===== src/rtl/icache_miss_controller_pkg.sv =====
// icache_miss_controller shared types and helpers.
// Optional build macro: ICACHE_CRITICAL_WORD_FIRST_EN.
package icache_miss_controller_pkg;

  typedef enum logic [1:0] {
    IDLE = 2'd0,
    REQ  = 2'd1,
    DONE = 2'd2
  } state_e;

  localparam int WORDS_PER_LINE_DEF = 4;

  function automatic int word_off_w(input int words);
    return (words > 1) ? $clog2(words) : 1;
  endfunction

  localparam int WORD_OFF_W = word_off_w(WORDS_PER_LINE_DEF);

  // Clears the word offset and byte offset bits of a line.
  function automatic logic [63:0] line_mask(input int words);
    return ~((64'd1 << (word_off_w(words) + 2)) - 64'd1);
  endfunction

endpackage


===== src/rtl/icache_miss_controller_if.sv =====
// Fetch, memory and fill signals of the I-cache miss controller.
// master = controller side, slave = PC/cache/memory side.
interface icache_miss_controller_if
  import icache_miss_controller_pkg::*;
#(
  parameter int ADDR_W         = 32,
  parameter int WORDS_PER_LINE = 4,
  parameter int CNT_W          = 32
);
  localparam int OW = word_off_w(WORDS_PER_LINE);

  logic              fetch_valid;
  logic [ADDR_W-1:0] fetch_addr;
  logic              cache_hit;
  logic              pc_hold;
  logic              mem_req;
  logic [ADDR_W-1:0] mem_addr;
  logic              mem_ready;
  logic [31:0]       mem_rdata;
  logic              fill_we;
  logic [OW-1:0]     fill_word;
  logic [31:0]       fill_data;
  logic              fill_done;
  logic [ADDR_W-1:0] line_addr;
  logic              busy;
  logic [CNT_W-1:0]  miss_count;

  modport master (
    input  fetch_valid, fetch_addr, cache_hit,
    input  mem_ready, mem_rdata,
    output pc_hold, mem_req, mem_addr,
    output fill_we, fill_word, fill_data,
    output fill_done, line_addr, busy,
    output miss_count
  );

  modport slave (
    output fetch_valid, fetch_addr, cache_hit,
    output mem_ready, mem_rdata,
    input  pc_hold, mem_req, mem_addr,
    input  fill_we, fill_word, fill_data,
    input  fill_done, line_addr, busy,
    input  miss_count
  );

endinterface


===== src/rtl/icache_miss_controller_burst_counter.sv =====
// Wrapping word-offset counter for a line burst,
// with a beat counter that flags the final beat.
module icache_burst_counter
  import icache_miss_controller_pkg::*;
#(
  parameter int WORDS = 4,
  localparam int OW = word_off_w(WORDS)
) (
  input  logic          clk,
  input  logic          rst,
  input  logic          load_i,
  input  logic [OW-1:0] start_i,
  input  logic          inc_i,
  output logic [OW-1:0] cnt_o,
  output logic          last_o
);

  localparam logic [OW-1:0] LAST = OW'(WORDS - 1);

  logic [OW-1:0] cnt_q, cnt_d;
  logic [OW-1:0] beat_q, beat_d;

  // Load start offset on a new miss, advance on each beat.
  always_comb begin
    cnt_d  = cnt_q;
    beat_d = beat_q;
    if (load_i) begin
      cnt_d  = start_i;
      beat_d = '0;
    end else if (inc_i) begin
      cnt_d  = cnt_q + OW'(1);
      beat_d = beat_q + OW'(1);
    end
  end

  // Counter registers.
  always_ff @(posedge clk) begin
    if (rst) begin
      cnt_q  <= '0;
      beat_q <= '0;
    end else begin
      cnt_q  <= cnt_d;
      beat_q <= beat_d;
    end
  end

  assign cnt_o  = cnt_q;
  assign last_o = (beat_q == LAST);

endmodule


===== src/rtl/icache_miss_controller.sv =====
// I-cache miss sequencer: holds the PC, bursts a line, marks it valid.
// Build macro ICACHE_CRITICAL_WORD_FIRST_EN starts at the missed word.
module icache_miss_controller
  import icache_miss_controller_pkg::*;
#(
  parameter int ADDR_W         = 32,
  parameter int WORDS_PER_LINE = 4,
  parameter int CNT_W          = 32
) (
  input logic clk,
  input logic rst,
  icache_miss_controller_if.master bus
);

  localparam int OW = word_off_w(WORDS_PER_LINE);
  localparam logic [ADDR_W-1:0] MASK =
    ADDR_W'(line_mask(WORDS_PER_LINE));

  state_e            state_q, state_d;
  logic [ADDR_W-1:0] line_q, line_d;
  logic [CNT_W-1:0]  miss_q, miss_d;

  logic          miss;
  logic          beat;
  logic          load;
  logic          last;
  logic [OW-1:0] cnt;
  logic [OW-1:0] start;

  assign miss = bus.fetch_valid & ~bus.cache_hit;
  assign beat = (state_q == REQ) & bus.mem_ready;

`ifdef ICACHE_CRITICAL_WORD_FIRST_EN
  assign start = bus.fetch_addr[OW+1:2];
`else
  assign start = '0;
`endif

  icache_burst_counter #(
    .WORDS (WORDS_PER_LINE)
  ) u_cnt (
    .clk     (clk),
    .rst     (rst),
    .load_i  (load),
    .start_i (start),
    .inc_i   (beat),
    .cnt_o   (cnt),
    .last_o  (last)
  );

  // Next state, line latch and miss counter update.
  always_comb begin
    state_d = state_q;
    line_d  = line_q;
    miss_d  = miss_q;
    load    = 1'b0;
    unique case (state_q)
      IDLE: begin
        if (miss) begin
          state_d = REQ;
          line_d  = bus.fetch_addr & MASK;
          load    = 1'b1;
        end
      end
      REQ: begin
        if (beat && last) state_d = DONE;
      end
      DONE: begin
        state_d = IDLE;
        if (miss_q != '1) miss_d = miss_q + CNT_W'(1);
      end
      default: state_d = IDLE;
    endcase
  end

  // State and datapath registers.
  always_ff @(posedge clk) begin
    if (rst) begin
      state_q <= IDLE;
      line_q  <= '0;
      miss_q  <= '0;
    end else begin
      state_q <= state_d;
      line_q  <= line_d;
      miss_q  <= miss_d;
    end
  end

  assign bus.pc_hold    = (state_q != IDLE) | miss;
  assign bus.mem_req    = (state_q == REQ);
  assign bus.mem_addr   = (state_q == REQ) ?
                          line_q + (ADDR_W'(cnt) << 2) : '0;
  assign bus.fill_we    = beat;
  assign bus.fill_word  = (state_q == REQ) ? cnt : '0;
  assign bus.fill_data  = bus.mem_rdata;
  assign bus.fill_done  = (state_q == DONE);
  assign bus.line_addr  = line_q;
  assign bus.busy       = (state_q != IDLE);
  assign bus.miss_count = miss_q;

endmodule

===== src/flat_wrapper.sv =====
// flat-port wrapper written by rule: the top's interface ports become plain ports
module icache_miss_controller_flat import icache_miss_controller_pkg::*;
#(
  parameter int ADDR_W         = 32,
  parameter int WORDS_PER_LINE = 4,
  parameter int CNT_W          = 32
)
  (clk, rst, bus_fetch_valid, bus_fetch_addr, bus_cache_hit, bus_mem_ready, bus_mem_rdata, bus_pc_hold, bus_mem_req, bus_mem_addr, bus_fill_we, bus_fill_word, bus_fill_data, bus_fill_done, bus_line_addr, bus_busy, bus_miss_count);
  icache_miss_controller_if #(.ADDR_W(ADDR_W), .WORDS_PER_LINE(WORDS_PER_LINE), .CNT_W(CNT_W)) bus_i ();
  input logic clk;
  input logic rst;
  input wire logic [$bits(bus_i.fetch_valid)-1:0] bus_fetch_valid;
  input wire logic [$bits(bus_i.fetch_addr)-1:0] bus_fetch_addr;
  input wire logic [$bits(bus_i.cache_hit)-1:0] bus_cache_hit;
  input wire logic [$bits(bus_i.mem_ready)-1:0] bus_mem_ready;
  input wire logic [$bits(bus_i.mem_rdata)-1:0] bus_mem_rdata;
  output wire logic [$bits(bus_i.pc_hold)-1:0] bus_pc_hold;
  output wire logic [$bits(bus_i.mem_req)-1:0] bus_mem_req;
  output wire logic [$bits(bus_i.mem_addr)-1:0] bus_mem_addr;
  output wire logic [$bits(bus_i.fill_we)-1:0] bus_fill_we;
  output wire logic [$bits(bus_i.fill_word)-1:0] bus_fill_word;
  output wire logic [$bits(bus_i.fill_data)-1:0] bus_fill_data;
  output wire logic [$bits(bus_i.fill_done)-1:0] bus_fill_done;
  output wire logic [$bits(bus_i.line_addr)-1:0] bus_line_addr;
  output wire logic [$bits(bus_i.busy)-1:0] bus_busy;
  output wire logic [$bits(bus_i.miss_count)-1:0] bus_miss_count;
  assign bus_i.fetch_valid = bus_fetch_valid;
  assign bus_i.fetch_addr = bus_fetch_addr;
  assign bus_i.cache_hit = bus_cache_hit;
  assign bus_i.mem_ready = bus_mem_ready;
  assign bus_i.mem_rdata = bus_mem_rdata;
  assign bus_pc_hold = bus_i.pc_hold;
  assign bus_mem_req = bus_i.mem_req;
  assign bus_mem_addr = bus_i.mem_addr;
  assign bus_fill_we = bus_i.fill_we;
  assign bus_fill_word = bus_i.fill_word;
  assign bus_fill_data = bus_i.fill_data;
  assign bus_fill_done = bus_i.fill_done;
  assign bus_line_addr = bus_i.line_addr;
  assign bus_busy = bus_i.busy;
  assign bus_miss_count = bus_i.miss_count;
  icache_miss_controller #(.ADDR_W(ADDR_W), .WORDS_PER_LINE(WORDS_PER_LINE), .CNT_W(CNT_W)) u_core (.clk(clk), .rst(rst), .bus(bus_i));
endmodule

===== config.mk =====
export PLATFORM = asap7
export DESIGN_NAME = icache_miss_controller_flat
export DESIGN_NICKNAME = d
export VERILOG_FILES = /design/src/rtl/icache_miss_controller_pkg.sv /design/src/rtl/icache_miss_controller_if.sv /design/src/rtl/icache_miss_controller_burst_counter.sv /design/src/rtl/icache_miss_controller.sv /design/src/flat_wrapper.sv
export SDC_FILE = /design/constraint.sdc
export NUM_CORES = 1
export LEC_CHECK = 0
export BUFFER_PORTS_ARGS = -buffer_cell BUFx2_ASAP7_75t_R
export CAP_MARGIN = 10
export CELL_PAD_IN_SITES_DETAIL_PLACEMENT = 1
export CELL_PAD_IN_SITES_GLOBAL_PLACEMENT = 2
export CORE_ASPECT_RATIO = 0.9
export CORE_MARGIN = 0.5
export CORE_UTILIZATION = 27
export CORNER = TC
export DETAILED_ROUTE_END_ITERATION = 16
export GPL_TIMING_DRIVEN = 0
export PLACE_DENSITY = 0.84
export SYNTH_ARGS = -nofsm -noshare
export SYNTH_HDL_FRONTEND = slang
export SYNTH_SLANG_ARGS = --single-unit

===== constraint.sdc =====
# times in ps, capacitances in fF
create_clock -name clk -period 407 [get_ports clk]
set_input_delay 122.1 -clock clk [delete_from_list [all_inputs] [get_ports clk]]
set_output_delay 122.1 -clock clk [all_outputs]
set_load 5 [all_outputs]

==> summary.md, run 1 <==
| Metric | Value |
|---|---|
| Core Area | `182 um2` |
| Number of port buffers | `161` |
| Max Freq | `2560 MHz` |
| Total Routed Length | `1.40 mm` |
| Share of cells above drive strength 1 | `50.2%` |
| WL per Instance | `1.97 um` |
| Hold Crit Class | `reg -> reg` |
| Final period util | `95.8%` |
| Status | `finished, final reports clean` |
| # Max-Cap Violations | `0` |
| Area contributors post-synth | `DFFHQNx1, BUFx2, OA211x2` |
| Switching share of total power | `27.8%` |
| TritonCTS clock tree | `done` |
| Sequential share of power | `46.7%` |
| Num rows | `47` |
| DRT iter0 DRCs | `83` |
| Area Growth Syn to Fin | `33.7%` |
| Clock Skew | `3.96 ps` |
| Gr ovfl total | `0` |
| Crit-path max cell delay | `55 ps` |
| Internal power | `0.316 mW` |
| Routed Antenna Nets | `0` |
| DR vias | `4,463` |
| RSZ-0062 raised after global routing | `false` |
| Share of the synthesized area in the top cell type | `38.3%` |
| Combinational power share | `19.6%` |
| HPWL after DPL | `1.11 mm` |
| CP cell instances | `BUFx6f > OR4x2 > OR5x1 > BUFx3 > OR5x1 > AOI211x1 > AO21x1 > AND3x2` |
| Final nets | `678` |
| Starting Density | `27.7%` |
| Clk sinks | `66` |
| Vias in the first global route | `4,352` |
| DIE AREA | `214 um2` |
| Clock tree buffer depth | `2` |
| Worst-Skew Late Latency | `63 ps` |
| Ys Warns | `1` |
| Cell Area, Synth | `50.2 um2` |
| Register area share after synthesis | `38.3%` |
| Startpoint Class | `register` |
| Clock-pin slew on the worst setup and hold paths | `20 ps` |
| Routability cong. | `0.548` |
| Final setup viols | `0` |
| Post-Syn Instances | `429` |
| FF+latch count, synth | `66` |
| Synth area leader | `DFFHQNx1` |
| Gr usage total | `7.95%` |
| Setup WS post-layout | `17.0 ps` |
| Die Y-Extent | `13.9 um` |
| Worst-path fanout max | `7` |
| Cell variety after synth | `28` |
| CP Class | `reg -> reg` |
| CP dominant cell by count | `OR5x1` |
| Power per cell area | `6510 nW/um2` |
| Final hold vios | `0` |
| Vias per inst | `6.31` |
| WP data required | `459 ps` |
| Switch Pwr | `0.122 mW` |
| Global-route wire length before repair | `2.14 mm` |
| CTS buffer count | `9` |
| Peak VDD IR | `1.56 mV` |
| Final count of pins violating max slew | `0` |
| H-tree depth | `3` |
| Worst slack at placement | `17.6 ps` |
| Leak | `63.6 nW` |
| Root buffer cell | `BUFx4` |
| Number of iterations in the first detailed-routing pass | `3` |
| Tightest Pin Transition | `98.8 ps` |
| Critical path endpoint category | `register` |
| Setup TNS | `0 ps` |
| CP max stage cell | `OR5x1` |
| Arrival time at the worst endpoint | `442 ps` |
| Synth Area per Inst | `0.117 um2` |
| IO Pins | `204` |
| Clock network power share | `33.7%` |
| Relative slew slack | `69.1%` |
| Minimum clock period after layout | `390 ps` |
| Largest net degree at the start of global routing | `11` |
| Die width | `15.4 um` |
| DRC viols | `0` |
| Antenna fix cells | `0` |
flip-flops by register name, summed over array words and instances, names as in the netlist:
signal,flops
u_core.u_cnt.cnt_o,2
u_core.bus.miss_count,32
u_core.u_cnt.beat_q,2
u_core.state_q,2
u_core.bus.line_addr,28
routing by layer:
metal	vias up	wire, um	global-route usage (%)
M1	1751	-	-
M7	-	0	0
M2	2300	530	17.3
M6	0	0	0
M5	0	62	2.67
M4	104	176	3.79
M3	308	628	15.2
cells in the mapped netlist (all sizes together):
library cell / instances
AND2: 3
AND3: 43
AND4: 1
AND5: 1
AO21: 9
AO31: 1
AO32: 1
AOI21: 6
AOI211: 6
AOI221: 2
BUF: 64
DFFHQN: 66
INV: 71
NAND2: 37
NOR2: 10
OA21: 8
OA211: 35
OAI21: 11
OR2: 11
OR3: 16
OR4: 19
OR5: 5
TIELO: 1
XNOR2: 2
per-stage QoR:
| stage | utilization (%) | instance area, um2 | std cells | hold WS (ps) | total power [mW] |
|---|---|---|---|---|---|
| final | 37.0 | 67.2 | 707 | 62.5 | 0.437 |
| after detailed placement | 35.8 | 64.9 | 689 | 62.5 | 0.297 |
| after global placement | 35.8 | 64.9 | 689 | 60.0 | 0.296 |
| after global routing | 37.0 | 67.2 | 707 | 66.3 | 0.451 |
| after floorplan | - | 50.4 | 434 | 57.7 | 0.272 |
| after CTS | 36.8 | 66.8 | 704 | 62.5 | 0.441 |
critical path, delay by kind of cell (launching register included):
family	cells	cell delay [ps]
buffers and inverters	2	51
AO/OA/AOI/OAI	2	84
flip-flops	1	54
AND/OR/NAND/NOR	4	186
worst paths after layout:
check	startpoint	end	slack (ps)	cells past startpoint
setup / recovery	u_core.bus.miss_count[3]	u_core.bus.miss_count[23]	17	8
setup reg to reg	u_core.bus.miss_count[3]	u_core.bus.miss_count[23]	17	8
hold / removal	u_core.bus.miss_count[2]	u_core.bus.miss_count[2]	62	1
hold reg to reg	u_core.bus.miss_count[2]	u_core.bus.miss_count[2]	62	1
power by group through the flow:
stage / Combinational (mW) / Clock (mW) / Sequential, mW
after global routing: 0.0898 / 0.157 / 0.204
after global placement: 0.0847 / 0 / 0.212
after CTS: 0.0858 / 0.151 / 0.204
final: 0.0859 / 0.147 / 0.204
after floorplan: 0.0603 / 0 / 0.211
after detailed placement: 0.0853 / 0 / 0.212
timing repair:
| action | CTS | global route |
|---|---|---|
| resized for setup | 3 | 2 |
| hold buffers | 0 | 0 |
| setup endpoints to repair | 11 | 11 |
| setup buffers | 0 | 4 |
| pin swaps | 0 | 1 |
logic make-up after synthesis:
logic type | Yosys count | synth area share, %
AO/OA/AOI/OAI | 79 | 18.9
XOR/XNOR | 2 | 0.639
buffers and inverters | 135 | 15.6
flip-flops | 66 | 38.3
other | 1 | 0.0871
AND/OR/NAND/NOR | 146 | 26.4
layout by cell type, fill, tap and decap left out, types with 2 or more instances in the layout:
master	count
DFFHQNx1	66
AOI21x1	6
OA21x2	8
OAI21x1	11
AND3x1	41
BUFx10	3
NAND2x1	36
AND2x2	3
BUFx4f	2
OR2x2	11
OR4x1	18
BUFx4	9
BUFx3	8
BUFx2	220
INVx1	70
OR5x1	5
AND3x2	2
OA211x2	35
TIELOx1	6
AOI221x1	2
AOI211x1	6
OR3x1	16
NOR2x1	10
XNOR2x2	2
AO21x1	9
layout make-up:
cell class / instances / area, um2
well taps: 94 / 2.74
flip-flops and latches: 66 / 19.2
inverters: 71 / 3.12
fillers: 1209 / 114
multi-input cells: 227 / 23.1
plain buffers: 63 / 4.72
clock buffers: 15 / 1.84
repair buffers: 165 / 12.1
tie cells: 6 / 0.262
(Power assumes the default switching activity.)
==> run 2, diff against run 1 <==
--- a/config.mk
+++ b/config.mk
@@ -11,11 +11,11 @@
 export CELL_PAD_IN_SITES_GLOBAL_PLACEMENT = 2
 export CORE_ASPECT_RATIO = 0.9
 export CORE_MARGIN = 0.5
-export CORE_UTILIZATION = 27
+export CORE_UTILIZATION = 24
 export CORNER = TC
 export DETAILED_ROUTE_END_ITERATION = 16
 export GPL_TIMING_DRIVEN = 0
-export PLACE_DENSITY = 0.84
+export PLACE_DENSITY = 0.8
 export SYNTH_ARGS = -nofsm -noshare
 export SYNTH_HDL_FRONTEND = slang
 export SYNTH_SLANG_ARGS = --single-unit
==> constraint.sdc (replaced) <==
# times in ps, capacitances in fF
create_clock -name clk -period 320 [get_ports clk]
set_input_delay 96 -clock clk [delete_from_list [all_inputs] [get_ports clk]]
set_output_delay 96 -clock clk [all_outputs]
set_load 5 [all_outputs]
==> summary.md, run 2 (synthesis gave the netlist of run 1 again) <==
| Metric | Value |
|---|---|
| Status | `finished with violations` |
| Failing checks | `negative setup slack` |
| Total Routed Length | `1.48 mm (+5.7%)` |
| Leak | `74.9 nW (+18%)` |
| Core Area | `205 um2 (+13%)` |
| GRT M3 Usage | `14.4% (-0.80 points)` |
| M3 wire len | `687 um (+9.4%)` |
| CP cell instances | `INVx2 > BUFx6f > NAND2x2 > INVx2 > NAND2x2 > INVx2 > BUFx6f` |
| DIE AREA | `239 um2 (+12%)` |
| Most frequent cells in the layout | `BUFx2, INVx1, DFFHQNx1` |
| DRT iter0 DRCs | `80 (-3.6%)` |
| Worst path depth | `7 (-1)` |
| IO Pins | `204 (unchanged)` |
| CP dominant cell by count | `INVx2` |
| Min-delay src | `u_core.bus.miss_count[2]` |
| Worst-path fanout max | `3 (-4)` |
| Clock-pin slew on the worst setup and hold paths | `22 ps (+3 ps)` |
| Final hold vios | `0 (unchanged)` |
| Vias per inst | `6.31 (-0.12%)` |
| Peak VDD IR | `2.28 mV (+46%)` |
| Worst slack at placement | `-66.4 ps (-84.0 ps)` |
| Num rows | `50 (+6.4%)` |
| Root buffer cell | `BUFx4` |
| Share of cells above drive strength 1 | `52.9% (+2.7 points)` |
| TritonCTS clock tree | `done` |
| Die Y-Extent | `14.7 um (+5.6%)` |
| CP max stage cell | `DFFHQNx1` |
| Relative slew slack | `78.4% (+9.3 points)` |
| Largest net degree at the start of global routing | `11 (unchanged)` |
| Most common cell after layout, fill and taps aside | `BUFx2` |
| WL per Instance | `2.00 um (+1.4%)` |
| DRC viols | `0 (unchanged)` |
| DR vias | `4,647 (+4.1%)` |
| Final setup viols | `30 (+30)` |
| Global-route wire length before repair | `2.25 mm (+5.2%)` |
| Area Growth Syn to Fin | `42.6%` |
| Setup WS post-layout | `-12.6 ps (-29.6 ps)` |
| R2r endpoint | `u_core.bus.miss_count[23]` |
| Die width | `16.2 um (+5.7%)` |
| Hold_buf cts | `0 (unchanged)` |
| Vias in the first global route | `4,584 (+5.3%)` |
| DR WL M4 | `151 um (-14%)` |
| Layout Utilization | `35.0% (-2.0 points)` |
| Gr ovfl total | `0 (unchanged)` |
| Routability cong. | `0.537 (-2.1%)` |
| Tightest Pin Transition | `69.0 ps (-29.7 ps)` |
| Grt M2 use | `16.1% (-1.1 points)` |
| Multi-input combinational cell area | `23.4 um2 (+1.0%)` |
| Starting Density | `24.5% (-3.1 points)` |
| M4 Use GR | `3.55% (-0.24 points)` |
| H-tree depth | `3 (unchanged)` |
| R2R depth | `7 (-1)` |
| Routed Antenna Nets | `0 (unchanged)` |
| Power per cell area | `7920 nW/um2 (+22%)` |
| DRT M2 WL | `580 um (+9.4%)` |
| Minimum clock period after layout | `333 ps` |
| Crit Reg-Reg Startpoint | `u_core.bus.miss_count[6]` |
| Final count of pins violating max slew | `0 (unchanged)` |
| WP data required | `224 ps (-235 ps)` |
| WHS Endpoint | `u_core.bus.miss_count[2]` |
| Hold Crit Class | `reg -> reg` |
| Gr busiest metal | `M2` |
| Clock tree buffer depth | `2 (unchanged)` |
| Number of iterations in the first detailed-routing pass | `3 (unchanged)` |
| Hold path cells | `1 (unchanged)` |
| HPWL after DPL | `1.14 mm (+2.6%)` |
| Final nets | `701 (+3.4%)` |
| Fillers | `1,283 (+6.1%)` |
| Final period util | `104%` |
| Critical path endpoint category | `output port` |
| Crit-path leading delay family | `buffers and inverters` |
| # Max-Cap Violations | `0 (unchanged)` |
| Crit-path max cell delay | `60 ps (+5 ps)` |
| Clock Skew | `4.38 ps (+0.419 ps)` |
| Max Freq | `3010 MHz` |
| Clk sinks | `66 (unchanged)` |
| Buffer and inverter count on the worst path | `5 (+3)` |
| Startpoint Class | `register` |
| Worst-Skew Late Latency | `63 ps (about the same)` |
| Arrival time at the worst endpoint | `237 ps (-205 ps)` |
| Gr usage total | `7.40% (-0.56 points)` |
| Max reg flops | `32 (unchanged)` |
| RSZ-0062 raised after global routing | `true` |
| CTS buffer count | `9 (unchanged)` |
| CP Class | `reg -> out` |
| Number of port buffers | `161 (unchanged)` |
| Antenna fix cells | `0 (unchanged)` |
| Flop-to-flop setup slack | `3 ps (-14 ps)` |
| Reg area | `19.2 um2 (unchanged)` |
==> run 2: worst max-delay path by stage <==
stage | from | endpoint | slack [ps]
detailed placement | u_core.bus.miss_count[3] | u_core.bus.miss_count[23] | -66
global route | u_core.state_q[0] | bus_fill_we | -24
floorplan | u_core.bus.miss_count[3] | u_core.bus.miss_count[23] | -37
CTS | u_core.bus.miss_count[3] | u_core.bus.miss_count[23] | -18
finish | u_core.state_q[0] | bus_fill_we | -13
global placement | u_core.bus.miss_count[3] | u_core.bus.miss_count[23] | -64
==> run 2: worst reg2reg max path, stage delays in order (launching register included) <==
cell and delay [ps]:
DFFHQNx1 60, OR4x2 49, OR5x1 48, OR5x1 54
AOI211x1 22, BUFx6f 24, AO21x1 20, AND3x2 27
==> run 2: repair_timing <==
| action | CTS | global route |
|---|---|---|
| pin swaps | 7 | 18 |
| gates cloned | 0 | 1 |
| setup endpoints to repair | 53 | 49 |
| setup buffers | 16 | 12 |
| resized for setup | 53 | 27 |
==> run 2: through the flow <==
| step | total power [mW] | hold slack, ps | setup TNS, ps | instances | cell area, um2 |
|---|---|---|---|---|---|
| after global routing | 0.585 | 56.6 | -672 | 737 | 71.6 |
| after CTS | 0.566 | 60.1 | -464 | 726 | 69.6 |
| after global placement | 0.377 | 60.3 | -433 | 695 | 65.1 |
| after floorplan | 0.345 | 57.7 | -129 | 434 | 50.4 |
| final | 0.567 | 61.0 | -279 | 737 | 71.6 |
| after detailed placement | 0.378 | 61.8 | -479 | 695 | 65.1 |
==> run 2: layer usage <==
layer	vias up	share of wire, %
M1	1798	-
M2	2463	39
M3	296	47
M4	90	10
M5	0	3.8
M6	0	0
M7	-	0
==> run 2: final cells by class <==
type | count | share of cell area [%]
Buffer | 61 | 7.68
Clock buffer | 16 | 2.61
Inverter | 71 | 4.40
Multi-Input combinational cell | 227 | 32.6
Sequential cell | 66 | 26.9
Tap cell | 100 | 4.07
Tie cell | 6 | 0.367
Timing Repair Buffer | 190 | 21.4
==> run 2: power by group <==
| part | leakage (nW) | internal (mW) | total (mW) | switching, mW |
|---|---|---|---|---|
| Clock | 2.34 | 0.104 | 0.189 | 0.0847 |
| Combinational | 58.0 | 0.0513 | 0.119 | 0.0672 |
| Sequential | 14.6 | 0.253 | 0.260 | 0.00609 |
| Total | 74.9 | 0.409 | 0.567 | 0.158 |
==> run 3, diff against run 2 <==
--- a/config.mk
+++ b/config.mk
@@ -14,7 +14,6 @@
 export CORE_UTILIZATION = 24
 export CORNER = TC
 export DETAILED_ROUTE_END_ITERATION = 16
-export GPL_TIMING_DRIVEN = 0
 export PLACE_DENSITY = 0.8
 export SYNTH_ARGS = -nofsm -noshare
 export SYNTH_HDL_FRONTEND = slang
==> summary.md, run 3 (synthesis gave the netlist of run 1 again) <==
| Metric | Value |
|---|---|
| Status | `finished with violations` |
| Failing checks | `negative setup slack` |
| WP data required | `224 ps (about the same)` |
| Relative slew slack | `69.8% (-8.7 points)` |
| Gr usage total | `6.83% (-0.57 points)` |
| Total Routed Length | `1.32 mm (-11%)` |
| Crit-path leading delay family | `flip-flops` |
| Placed Instances | `638 (-8.2%)` |
| Area Growth Syn to Fin | `31.4%` |
| Reg area | `19.3 um2 (about the same)` |
| Worst path depth | `3 (-4)` |
| Internal power | `0.380 mW (-7.0%)` |
| Final hold vios | `0 (unchanged)` |
| Critical path endpoint category | `output port` |
| Minimum clock period after layout | `329 ps (-3.95 ps)` |
| Layout Utilization | `32.2% (-2.7 points)` |
| Final count of pins violating max slew | `0 (unchanged)` |
| Crit-path max cell delay | `78 ps (+18 ps)` |
| Multi-input combinational cell area | `23.3 um2 (-0.44%)` |
| Power per cell area | `7920 nW/um2 (about the same)` |
| Buffer and inverter count on the worst path | `2 (-3)` |
| H-tree depth | `3 (unchanged)` |
| Starting Density | `24.5% (unchanged)` |
| Sequential share of power | `49.6% (+3.8 points)` |
| Final nets | `634 (-9.6%)` |
| DRC viols | `0 (unchanged)` |
| # Max-Cap Violations | `0 (unchanged)` |
| Tightest Pin Transition | `96.7 ps (+27.7 ps)` |
| Num rows | `50 (unchanged)` |
| Gr ovfl total | `0 (unchanged)` |
| DR vias | `4,168 (-10%)` |
| CP Capture Point | `bus_mem_addr[15]` |
| IO Pins | `204 (unchanged)` |
| R2R depth | `7 (unchanged)` |
| DIE AREA | `239 um2 (unchanged)` |
| Max Freq | `3040 MHz (+1.2%)` |
| Startpoint Class | `register` |
| CTS buffer count | `9 (unchanged)` |
| DRT iter0 DRCs | `71 (-11%)` |
| CP cell instances | `BUFx12f > AND3x1 > BUFx3` |
| Largest net degree at the start of global routing | `30 (+19)` |
| Finished Layout Cells | `670 (-9.1%)` |
| Worst-Skew Late Latency | `63 ps (about the same)` |
| Vias in the first global route | `4,148 (-9.5%)` |
| Most frequent cells in the layout | `BUFx2, BUFx3, INVx1` |
| Die width | `16.2 um (unchanged)` |
| Number of port buffers | `129 (-20%)` |
| Root buffer cell | `BUFx4` |
| Combinational power share | `16.8% (-4.1 points)` |
| Setup WS post-layout | `-8.68 ps (+3.95 ps)` |
| Flop-to-flop setup slack | `-3 ps (-5 ps)` |
| Number of iterations in the first detailed-routing pass | `3 (unchanged)` |
| RSZ-0062 raised after global routing | `true` |
| Worst setup startpoint | `u_core.state_q[1]` |
| Final setup viols | `37 (+23%)` |
| Worst-path fanout max | `29 (+26)` |
| Clock tree buffer depth | `2 (unchanged)` |
| Routed Antenna Nets | `0 (unchanged)` |
| Clock-pin slew on the worst setup and hold paths | `21 ps (about the same)` |
| Most common cell after layout, fill and taps aside | `BUFx2` |
| HPWL after DPL | `1.02 mm (-10%)` |
| Fillers | `1,241 (-3.3%)` |
| Hold_buf cts | `0 (unchanged)` |
| CP Class | `reg -> out` |
| CP max stage cell | `DFFHQNx2` |
| Global-route wire length before repair | `2.08 mm (-7.3%)` |
| Worst slack at placement | `-13.2 ps (+53.2 ps)` |
| TritonCTS clock tree | `done` |
| Hold Crit Class | `in -> reg` |
| Leak | `69.0 nW (-7.9%)` |
| Vias per inst | `6.22 (-1.3%)` |
| Clock Skew | `3.51 ps (-0.868 ps)` |
| Core Area | `205 um2 (unchanged)` |
| Final period util | `103% (-1.2 points)` |
| Routability cong. | `0.553 (+3.1%)` |
| WL per Instance | `1.97 um (-1.7%)` |
| Share of cells above drive strength 1 | `47.5% (-5.4 points)` |
| Peak VDD IR | `2.12 mV (-6.8%)` |
| Antenna fix cells | `0 (unchanged)` |
| Setup TNS | `-190 ps (+88.7 ps)` |
| Fin Hold WS | `63.8 ps (+2.79 ps)` |
| Switching share of total power | `27.2% (-0.61 points)` |
| Arrival time at the worst endpoint | `233 ps (-4 ps)` |
| Die Y-Extent | `14.7 um (unchanged)` |
| Clk sinks | `66 (unchanged)` |
| R2r endpoint | `u_core.bus.miss_count[29]` |
| Max reg flops | `32 (unchanged)` |
| Clock network power share | `33.5% (+0.2 points)` |
| Crit Reg-Reg Startpoint | `u_core.bus.miss_count[3]` |
| Switch Pwr | `0.142 mW (-9.8%)` |
[run 3: routing by layer]
layer | up-vias | wire, um | global-route usage (%)
M5 | 14 | 44 | 2.00
M7 | - | 0 | 0
M1 | 1664 | - | -
M4 | 101 | 130 | 3.04
M2 | 2154 | 527 | 14.8
M3 | 235 | 615 | 13.4
M6 | 0 | 1 | 0.163
[run 3: power groups by stage]
stage / clock network [mW] / logic [mW] / registers, mW
after CTS: 0.180 / 0.0880 / 0.260
final: 0.175 / 0.0878 / 0.259
after floorplan: 0 / 0.0767 / 0.269
after global routing: 0.188 / 0.0921 / 0.260
after detailed placement: 0 / 0.0828 / 0.269
after global placement: 0 / 0.0820 / 0.269
[run 3: layout make-up]
class / instances / share of cell area (%)
sequential: 66 / 29.2
clock buffer: 15 / 2.45
tie: 6 / 0.398
timing repair buffer: 184 / 23.4
clock inverter: 1 / 0.110
tap: 100 / 4.42
inverter: 71 / 4.79
multi-input combinational: 227 / 35.3
[run 3: how the worst min path moves through the flow]
stage,startpoint,endpoint,slack [ps],cells past startpoint
3_5_place_dp,u_core.bus.miss_count[29],u_core.bus.miss_count[29],65,1
6_report,bus_fetch_addr[27],u_core.bus.line_addr[27],64,2
2_1_floorplan,u_core.bus.miss_count[2],u_core.bus.miss_count[2],58,1
3_3_place_gp,u_core.bus.miss_count[22],u_core.bus.miss_count[22],66,1
4_1_cts,bus_fetch_addr[27],u_core.bus.line_addr[27],61,2
5_1_grt,bus_fetch_addr[27],u_core.bus.line_addr[27],58,2
[run 3: per-stage QoR]
stage	cell area (um2)	power [mW]
finish	66.0	0.523
global route	66.0	0.540
CTS	65.3	0.527
detailed placement	61.8	0.352
global placement	61.8	0.351
floorplan	50.4	0.345
[run 3: what timing repair did]
item                       in CTS  in global routing
setup endpoints to repair      39                 43
gates resized for setup        40                 11
pin swaps                       7                  8
setup buffers                   8                  6
gates cloned                    2                  0
